[src/rtl/tdc_meas_sequencer.sv]
// tdc_meas_sequencer: drives TDC start/stop with a programmable gap, popcounts the captured
// thermometer word and averages 2^k samples into result_o.
module tdc_meas_sequencer #(
    parameter int N_DELAY = 32,
    parameter int DLY_W   = 8,
    parameter int CNT_W   = 6,
    parameter int ACC_W   = 13
) (
    input  logic               clk,
    input  logic               rst_n,
    input  logic               trig_i,
    input  logic               abort_i,
    input  logic [DLY_W-1:0]   stop_dly_i,
    input  logic [2:0]         log2_samp_i,
    input  logic [N_DELAY-1:0] tdc_count_i,
    output logic               tdc_start_o,
    output logic               tdc_stop_o,
    output logic               busy_o,
    output logic               done_o,
    output logic               ovf_o,
    output logic [CNT_W-1:0]   result_o
);
    typedef enum logic [3:0] {
        S_IDLE, S_START, S_WAIT, S_STOP, S_SET1, S_SET2, S_CAP, S_REC, S_DONE
    } state_t;
    state_t state, state_nx;
    logic trig_q, rise, last, flag, flag_nx;
    logic [DLY_W-1:0] dly, wcnt;
    logic [2:0] k;
    logic [6:0] ctr;
    logic [CNT_W-1:0] pop;
    logic [ACC_W-1:0] acc, acc_nx;
    always_comb begin
        pop = '0;
        for (int i = 0; i < N_DELAY; i++) pop = pop + CNT_W'(tdc_count_i[i]);
    end
    assign rise    = trig_i & ~trig_q;
    // k=7 wraps the shift to 0, so the compare value lands on 127 as required
    assign last    = ctr == (7'd1 << k) - 7'd1;
    assign acc_nx  = acc + ACC_W'(pop);
    assign flag_nx = flag | (&tdc_count_i);
    always_ff @(posedge clk or posedge rst_n) begin
        if (rst_n) state <= S_IDLE;
        else       state <= state_nx;
    end
    always_comb begin
        state_nx = state;
        if (state != S_IDLE && abort_i) state_nx = S_IDLE;
        else begin
            case (state)
                S_IDLE:  state_nx = (rise && !abort_i) ? S_START : S_IDLE;
                S_START: state_nx = (dly == '0) ? S_STOP : S_WAIT;
                S_WAIT:  state_nx = (wcnt == DLY_W'(1)) ? S_STOP : S_WAIT;
                S_STOP:  state_nx = S_SET1;
                S_SET1:  state_nx = S_SET2;
                S_SET2:  state_nx = S_CAP;
                S_CAP:   state_nx = last ? S_DONE : S_REC;
                S_REC:   state_nx = S_START;
                default: state_nx = S_IDLE;
            endcase
        end
    end
    always_ff @(posedge clk or posedge rst_n) begin
        if (rst_n) begin
            tdc_start_o <= 1'b0;
            tdc_stop_o  <= 1'b0;
            busy_o      <= 1'b0;
            done_o      <= 1'b0;
        end else begin
            tdc_start_o <= state_nx inside {S_START, S_WAIT, S_STOP, S_SET1, S_SET2, S_CAP};
            tdc_stop_o  <= state_nx inside {S_STOP, S_SET1, S_SET2, S_CAP};
            busy_o      <= state_nx != S_IDLE;
            done_o      <= state_nx == S_DONE;
        end
    end
    always_ff @(posedge clk or posedge rst_n) begin
        if (rst_n) begin
            trig_q   <= 1'b0;
            dly      <= '0;
            wcnt     <= '0;
            k        <= '0;
            ctr      <= '0;
            acc      <= '0;
            flag     <= 1'b0;
            ovf_o    <= 1'b0;
            result_o <= '0;
        end else begin
            trig_q <= trig_i;
            if (state == S_IDLE && rise && !abort_i) begin
                dly  <= stop_dly_i;
                k    <= log2_samp_i;
                ctr  <= '0;
                acc  <= '0;
                flag <= 1'b0;
            end
            if (state == S_START) wcnt <= dly;
            else if (state == S_WAIT) wcnt <= wcnt - DLY_W'(1);
            if (state == S_CAP) begin
                acc  <= acc_nx;
                flag <= flag_nx;
                ctr  <= ctr + 7'd1;
            end
            // the final sample is folded in on the same edge that enters DONE
            if (state_nx == S_DONE) begin
                result_o <= CNT_W'(acc_nx >> k);
                ovf_o    <= flag_nx;
            end
        end
    end
endmodule

[config.mk]
export PLATFORM = ihp-sg13g2
export DESIGN_NAME = tdc_meas_sequencer
export DESIGN_NICKNAME = d
export VERILOG_FILES = /design/src/rtl/tdc_meas_sequencer.sv
export SDC_FILE = /design/constraint.sdc
export NUM_CORES = 1
export LEC_CHECK = 0
export ABC_AREA = 1
export BUFFER_PORTS_ARGS = -buffer_cell sg13g2_buf_2
export CORE_ASPECT_RATIO = 2
export CORE_MARGIN = 20
export CORE_UTILIZATION = 43
export CTS_CLUSTER_DIAMETER = 100
export CTS_CLUSTER_SIZE = 8
export DETAILED_ROUTE_END_ITERATION = 16
export MAX_ROUTING_LAYER = Metal4
export PLACE_DENSITY = 0.63
export SETUP_SLACK_MARGIN = 0.05
export SKIP_LAST_GASP = 1
export SLEW_MARGIN = 10
export SYNTH_ARGS = -nofsm -noshare
export SYNTH_HDL_FRONTEND = slang
export SYNTH_SLANG_ARGS = --single-unit
[constraint.sdc]
create_clock -name clk -period 3.1 [get_ports clk]
set_clock_uncertainty 0.05 [all_clocks]
set_input_delay 0.62 -clock clk [delete_from_list [all_inputs] [get_ports clk]]
set_output_delay 0.62 -clock clk [all_outputs]
set_load 0.01 [all_outputs]
==> impl_metrics.toml, run 1 <==
[routing]
drtIter0Drc = 217
routed_via_density = 5.73
drc = 0
wl_um = 17600
wl_per_cell_um = 21.6
ant_nets = 0
first_pass_iters = 5
via_count = 4689

[yosys]
synth.top_cell.area_share = 0.353
yosysSeqAreaShare = 0.353
synth_top_area_cell = "dfrbpq_1"
ys_warn_count = 1
syn-instance-count = 613
syn_area_per_cell_um2 = 12.5
muxShareOfSynthArea = 0.0214
synthesis.area_um2 = 7630
ys_ff_latch = 55
synth_xor_area_frac = 0.106
synth_comb_area_leader = "simple AND/OR/NAND/NOR gates"
synth.area.top_cells = "dfrbpq_1 (35%), nand2_1 (11%), xnor2_1 (8.4%)"
synth_cell_types = 30
syn-num-nets = 660
synth_compound_area_frac = 0.110
yosys.area_share.simple = 0.336

[floorplan]
initial_core_util = 0.440
die_w_um = 134
tapCellCount = 0
rows = 49
die_height_um = 228
io_pins = 58
dieArea_um2 = 30700
core_area_um2 = 17300

[clock_tree]
cts-root-buf = "buf_8"
clock_sinks = 55
cts_tree = "done"
clock_latency_ps = 180
clkSlewWorstSetupHoldPaths_ps = 30
cts_buffers = 9
htree_num_levels = 3
cts.path.max_buffers = 2

[finish]
num_antenna_cells = 0
layout-drive-gt1-share = 0.176
final_common_cell = "buf_1"
register_area_um2 = 2690
synthToLayoutAreaGrowth_pct = 27.3
stdcell_count = 818
final_cell_mix = "buf_1 (135), nand2_1 (93), inv_1 (83), buf_2 (58), dfrbpq_1 (55)"
fin_util = 0.560
fin_nets = 866
fillers = 1046
multi_input_area_um2 = 4520

[min_path]
min_to = "ctr[6]"
holdPathStages = 1
hold_path.class = "flip-flop to flip-flop"
hp-start = "ctr[6]"

[sta]
report.final.slew_viol_count = 0
finalCritPeriodShare = 1.18
max_freq_mhz = 273
min_period_ps = 3670
slew_headroom = 0.859
drv_fanout = 0
rsz0062_at_grt = "true"
setup_viol = 16
layout_setup_ws_ps = -569
hold_viol = 0
tightest_slew_ps = 354

[setup_path]
worstRegToRegCells = 37
cp_top_family = "simple AND/OR/NAND/NOR gates"
r2r-start = "acc[0]"
worstReg2RegEnd = "result_o[5]"
cp_num_buf_inv = 7
cp.required_ps = 3110
crit_type = "primary input to flip-flop"
cp-end-kind = "flip-flop"
path_depth = 37
ff2ff_setup_slack_ps = -130
cp_data_arrival_time_ps = 3680
cpMostUsedCell = "nand2_2"
cp_slowest_stage_delay_ps = 180
cp_slowest_cell = "xnor2_1"
start_kind = "primary input"
worst-path-max-fanout = 5

[global_route]
grt_pass1_vias = 4251
globalRoutemetal4Util = 0.000927
grtUsagemetal2 = 0.249
grt_use_metal3 = 0.0886
busiest_layer = "Metal2"
track_usage = 0.110
grt_max_degree = 9
antenna_found_initial = 0
grt_pass1_wl_um = 27300
overflow = 0

[place]
io_buffer_count = 57
place_congestion = 0.642
dp_hpwl_um = 14100
dp.cells = 780

[status]
outcome = "finished, violations left"
violations = "setup timing"

[run]
maxCapViolations = 0
registers in the layout, summed over array words and instances (netlist names), 3 cells and up:
signal,count
wcnt,8
state,3
result_o,6
ctr,7
acc,13
k,3
dly,8
repair_timing:
item	CTS	global route
hold buffers	0	0
setup buffers	27	15
endpoints found under the setup margin	16	19
resized for setup	19	34
pin swaps	39	22
cell families (layout without fill, tap and decap cells):
kind of cell / after synthesis / in the layout
and+or+nand+nor: 306 / 306
buffers and inverters: 98 / 303
AOI/OAI and AO/OA: 89 / 89
xor gates and xnor gates: 56 / 56
DFF: 55 / 55
muxes: 9 / 9
worst max path at each step:
stage,from,end,slack (ps)
after floorplan,tdc_count_i[11],result_o[4],-250
after global placement,tdc_count_i[1],result_o[3],-510
after detailed placement,tdc_count_i[1],result_o[5],-670
after CTS,tdc_count_i[13],result_o[5],-410
after global routing,tdc_count_i[0],result_o[5],-830
final,tdc_count_i[11],result_o[5],-570
area by class of cell:
| type | count | area share |
|---|---|---|
| sequential | 55 | 0.277 |
| multi-input combinational | 460 | 0.465 |
| inverter | 87 | 0.0504 |
| clock buffer | 9 | 0.0218 |
| timing repair buffer | 206 | 0.185 |
| clock inverter | 1 | 0.000560 |
routing by layer:
layer,up-vias,wire length (um)
Metal5,-,0
Metal4,0,1130
Metal3,191,5890
Metal2,2056,10600
Metal1,2442,-
through the flow:
stage	worst slack (ps)	cell area, um^2	setup TNS [ps]	hold slack, ps
6_report	-569	9720	-5600	237
5_1_grt	-828	9720	-9980	254
4_1_cts	-415	9490	-4420	237
3_5_place_dp	-673	8960	-7920	229
3_3_place_gp	-513	8960	-5460	223
2_1_floorplan	-246	7650	-1590	210
synth_stat cells:
cell	n
a21o_1	1
and3_1	1
nor2b_1	9
nand3b_1	2
buf_1	7
nand4_1	7
nor3_1	13
and2_1	5
buf_2	3
buf_4	1
nor4_1	10
a21oi_1	35
dfrbpq_1	55
nor2_1	55
or2_1	1
inv_1	87
xnor2_1	44
nand2b_1	15
nand3_1	51
a221oi_1	2
nand2_1	114
nand2_2	17
xor2_1	12
a22oi_1	2
nor2_2	4
and4_1	1
o21ai_1	47
mux2_1	9
a21oi_2	2
nor3_2	1
Power of run 1 is left out: the tool's default activity adds up to more than one toggle a clock period on the data nets, which glitch-free logic cannot reach.
==> run 2, diff against run 1 <==
Settings changed: ABC_AREA 1 to 0, CORE_ASPECT_RATIO 2 to 1.75, PLACE_DENSITY 0.63 to 0.61.
==> run 2 against run 1 <==
The flow still finishes with violations (setup timing). Non-clock buffer count rose by 123. Register-to-register slack improved by 210 ps. Global-route usage rose by 0.89 points.
==> impl_metrics.toml, run 2 <==
[clock_tree]
htree_num_levels = 3
clkSlewWorstSetupHoldPaths_ps = 30
postCtsHoldBufs = 0
cts-root-buf = "buf_8"
clock_sinks = 55
cts_tree = "done"
cts.path.max_buffers = 2
cts_buffers = 9
clock_latency_ps = 180

[place]
place_congestion = 0.708
dp_hpwl_um = 18800
io_buffer_count = 57

[yosys]
synth_ff_type = "dfrbpq_1"
synth.top_cell.area_share = 0.276
synth_top_area_cell = "dfrbpq_1"
post-synth-top-count-cell = "o21ai_1"
syn_area_per_cell_um2 = 13.1
syn-num-nets = 794
synth.area.top_cells = "dfrbpq_1 (28%), o21ai_1 (8.3%), xnor2_1 (8.2%)"
synth_cell_types = 39
syn-instance-count = 747
yosysSeqAreaShare = 0.276
synth_common_cells = "o21ai_1 (89), nand2_1 (79), nor2_1 (59)"
ys_warn_count = 1
ys_ff_latch = 55
synthesis.area_um2 = 9760

[setup_path]
r2r-start = "acc[0]"
cp_top_family = "XOR/XNOR gates"
worstRegToRegCells = 20
cp.required_ps = 3090
worst-path-max-fanout = 7
worstReg2RegEnd = "result_o[4]"
cp_data_arrival_time_ps = 3370
cp-end-kind = "flip-flop"
ff2ff_setup_slack_ps = 80
start_kind = "primary input"
cp_slowest_stage_delay_ps = 180
cp_num_buf_inv = 6
crit_chain = "buf_2 > xnor2_1 > xor2_1 > buf_2 > xnor2_1 > xnor2_1 > buf_8 > xnor2_1 > xnor2_1 > a22oi_1 > buf_1 > nor4_2 > o21ai_1 > buf_4 > nand4_1 > a22oi_1 > or3_1 > buf_2 > o21ai_1 > nand3_1 > a21o_1 > a221oi_1"
startpoint = "tdc_count_i[13]"
cpMostUsedCell = "xnor2_1"
cp_slowest_cell = "xnor2_1"
crit_type = "primary input to flip-flop"

[global_route]
grt_pass1_vias = 5790
grt_max_degree = 9
grt_pass1_wl_um = 37100
track_usage = 0.119
antenna_found_initial = 0
overflow = 0

[finish]
num_antenna_cells = 0
final_cell_mix = "buf_1 (224), o21ai_1 (89), buf_2 (88), nand2_1 (75), nor2_1 (57)"
largest_reg_flops = 13
synthToLayoutAreaGrowth_pct = 26.5
top_register = "acc"
fin_util = 0.554
fillers = 1314
top_regs = "acc (13), dly (8), wcnt (8)"
final_common_cell = "buf_1"
fin_nets = 1077
register_area_um2 = 2690
layout-drive-gt1-share = 0.157
multi_input_area_um2 = 6460

[sta]
report.final.slew_viol_count = 0
min_period_ps = 3380
layout_setup_ws_ps = -284
setup_viol = 12
tightest_slew_ps = 369
finalCritPeriodShare = 1.09
setup_tns_ps = -2180
whs_ps = 239
max_freq_mhz = 296
hold_viol = 0
rsz0062_at_grt = "true"
drv_fanout = 0
slew_headroom = 0.853

[routing]
drc = 0
first_pass_iters = 5
drtIter0Drc = 481
wl_um = 23600
wl_per_cell_um = 22.9
via_count = 6395
ant_nets = 0
routed_via_density = 6.21

[floorplan]
core_area_um2 = 22300
dieArea_um2 = 36800
io_pins = 58
die_height_um = 239
tapCellCount = 0
rows = 52
initial_core_util = 0.438
die_w_um = 154

[status]
violations = "setup timing"
outcome = "finished, violations left"

[run]
maxCapViolations = 0

[min_path]
min_to = "result_o[2]"
hp-start = "result_o[2]"
holdPathStages = 2
hold_path.class = "flip-flop to flip-flop"
## run 2: worst max path at each step
stage / endpoint / slack (ps) / cells past startpoint
CTS: result_o[4] / -180 / 23
global route: result_o[4] / -480 / 23
floorplan: result_o[4] / -240 / 22
global placement: result_o[4] / -400 / 21
detailed placement: result_o[4] / -490 / 21
finish: result_o[4] / -280 / 22
## run 2: through the flow
stage	setup slack, ps	instance area [um^2]	cells
detailed placement	-489	11300	956
CTS	-180	12000	1004
floorplan	-238	9790	747
finish	-284	12300	1029
global route	-484	12300	1029
global placement	-399	11300	956
## run 2: timing repair
action | 4_1_cts | 5_1_grt
pin swaps | 66 | 56
setup buffers | 39 | 32
setup endpoints to repair | 13 | 16
resized for setup | 29 | 23
## run 2: logic make-up after synthesis
kind of cell / count (synthesis) / synth area share
simple gates: 348 / 0.325
compound gates: 163 / 0.168
buf+inv: 85 / 0.0762
xor+xnor: 72 / 0.107
flops: 55 / 0.276
mux: 24 / 0.0474
## run 2: layout make-up
| type | count | area share |
|---|---|---|
| repair buffers | 329 | 0.228 |
| clock inverters | 1 | 0.000441 |
| multi-input cells | 607 | 0.524 |
| inverters | 28 | 0.0128 |
| flip-flops and latches | 55 | 0.218 |
| clock buffers | 9 | 0.0172 |
## run 2: per-layer routing
metal   GRT usage  vias to the layer above  wire [um]  share of wire
Metal1          -                     3235          -              -
Metal2      0.264                     2879      13800           0.59
Metal3     0.0975                      281       7910           0.34
Metal4    0.00283                        0       1850          0.078
Metal5          -                        -          0              0
## run 2: worst register-to-register path, delay by kind of cell, from the launching register on
| kind | cells | stage delay [ps] |
|---|---|---|
| AND/OR/NAND/NOR | 4 | 570 |
| buffers and inverters | 4 | 440 |
| AO/OA/AOI/OAI | 6 | 740 |
| flip-flops | 1 | 230 |
| XOR/XNOR | 6 | 860 |
Power of run 2 is left out for the same reason.
==> run 3, diff against run 2 <==
Settings changed: SETUP_SLACK_MARGIN 0.05 to 0.1, SLEW_MARGIN 10 to 0.
==> run 3 against run 2 <==
Routed wire length rose by 0.18%. Worst hold slack barely moved. Non-clock buffer count rose by 2. Fmax rose by 0.33%. The flow still finishes with violations (setup timing). Count of clock-buffer cells in the layout did not move. Critical path depth did not move. Sequential share of layout area barely moved. Final area barely moved. Flip-flop and latch count did not move.
==> impl_metrics.toml, run 3 (synthesis results as in run 2) <==
[setup_path]
worst-path-max-fanout = 7
ff2ff_setup_slack_ps = 100
r2r-start = "acc[0]"
start_kind = "primary input"
cp-end-kind = "flip-flop"
crit_chain = "buf_2 > xnor2_1 > xor2_1 > buf_2 > xnor2_1 > xnor2_1 > buf_8 > xnor2_1 > xnor2_1 > a22oi_1 > buf_1 > nor4_2 > o21ai_1 > buf_4 > nand4_1 > a22oi_1 > or3_1 > nor3_2 > xnor2_1 > nand2_1 > a21o_1 > a221oi_1"
cp_top_family = "XOR/XNOR gates"
crit_type = "primary input to flip-flop"
worstReg2RegEnd = "result_o[4]"
cpMostUsedCell = "xnor2_1"
cp_data_arrival_time_ps = 3360
worstRegToRegCells = 20
cp_num_buf_inv = 5
cp.required_ps = 3080
cp_slowest_stage_delay_ps = 180
cp_slowest_cell = "xnor2_1"

[run]
maxCapViolations = 0

[sta]
tightest_slew_ps = 372
finalCritPeriodShare = 1.09
hold_viol = 0
drv_fanout = 0
slew_headroom = 0.852
report.final.slew_viol_count = 0
setup_viol = 13
max_freq_mhz = 296
layout_setup_ws_ps = -273
setup_tns_ps = -2090
rsz0062_at_grt = "true"
min_period_ps = 3370

[routing]
drc = 0
routed_via_density = 6.30
ant_nets = 0
first_pass_iters = 5
drtIter0Drc = 497
via_count = 6500
wl_per_cell_um = 22.9
wl_um = 23600

[finish]
num_antenna_cells = 0
final_cell_mix = "buf_1 (226), buf_2 (90), o21ai_1 (89), nand2_1 (75), nor2_1 (57)"
top_regs = "acc (13), dly (8), wcnt (8)"
top_register = "acc"
final_common_cell = "buf_1"
fillers = 1322
fin_nets = 1079
layout-drive-gt1-share = 0.158
fin_util = 0.554
synthToLayoutAreaGrowth_pct = 26.4
multi_input_area_um2 = 6470
register_area_um2 = 2690
largest_reg_flops = 13

[place]
io_buffer_count = 57
place_congestion = 0.708
dp_hpwl_um = 18800

[min_path]
holdPathStages = 2
hp-start = "result_o[2]"
min_to = "result_o[2]"
hold_path.class = "flip-flop to flip-flop"

[global_route]
grt_max_degree = 9
antenna_found_initial = 0
grt_pass1_wl_um = 37100
grt_pass1_vias = 5798
track_usage = 0.119
overflow = 0

[floorplan]
die_w_um = 154
io_pins = 58
rows = 52
core_area_um2 = 22300
tapCellCount = 0
dieArea_um2 = 36800
initial_core_util = 0.438
die_height_um = 239

[clock_tree]
clock_latency_ps = 180
htree_num_levels = 3
cts_tree = "done"
clkSlewWorstSetupHoldPaths_ps = 30
cts-root-buf = "buf_8"
clock_sinks = 55
cts.path.max_buffers = 2
cts_buffers = 9

[status]
violations = "setup timing"
outcome = "finished, violations left"
## run 3: changes by cell type in the layout (fill, tap and decap cells not counted), sizes merged
cell	change
buf	+2
## run 3: layout make-up
class	instances	area share
clock buffers	9	0.0172
repair buffers	331	0.227
clock inverters	1	0.000441
inverters	28	0.0128
flip-flops and latches	55	0.218
multi-input cells	607	0.525
## run 3: stage by stage
stage	setup WS (ps)	std cells	hold WS, ps	cell area (um^2)
6_report	-273	1031	239	12300
5_1_grt	-485	1031	255	12300
4_1_cts	-179	1010	241	12100
3_5_place_dp	-489	956	233	11300
3_3_place_gp	-399	956	229	11300
2_1_floorplan	-238	747	222	9790
## run 3: worst max-delay path by stage
stage | startpoint | to | cells past startpoint
2_1_floorplan | tdc_count_i[27] | result_o[4] | 22
3_3_place_gp | tdc_count_i[13] | result_o[4] | 21
3_5_place_dp | tdc_count_i[7] | result_o[4] | 21
4_1_cts | tdc_count_i[9] | result_o[4] | 23
5_1_grt | tdc_count_i[27] | result_o[4] | 23
6_report | tdc_count_i[13] | result_o[4] | 22
## run 3: repair_timing
action                                  in CTS  in global routing
pin swaps                                   66                 46
gates resized for setup                     29                 19
gates cloned                                 0                  0
setup buffers                               44                 21
endpoints found under the setup margin      16                 17
hold buffers                                 0                  0
## run 3: tightest hold or removal path, delay by kind of cell, from the launching register on
kind            cells  cell delay (ps)
flops               1              180
compound gates      1               40
simple gates        1               40
## run 3: routing by layer
metal / vias up / routed length [um] / global-route usage
Metal5: - / 0 / -
Metal4: 0 / 2020 / 0.00283
Metal3: 338 / 7910 / 0.0975
Metal2: 2922 / 13700 / 0.264
Metal1: 3240 / - / -
Power of run 3 is left out for the same reason.
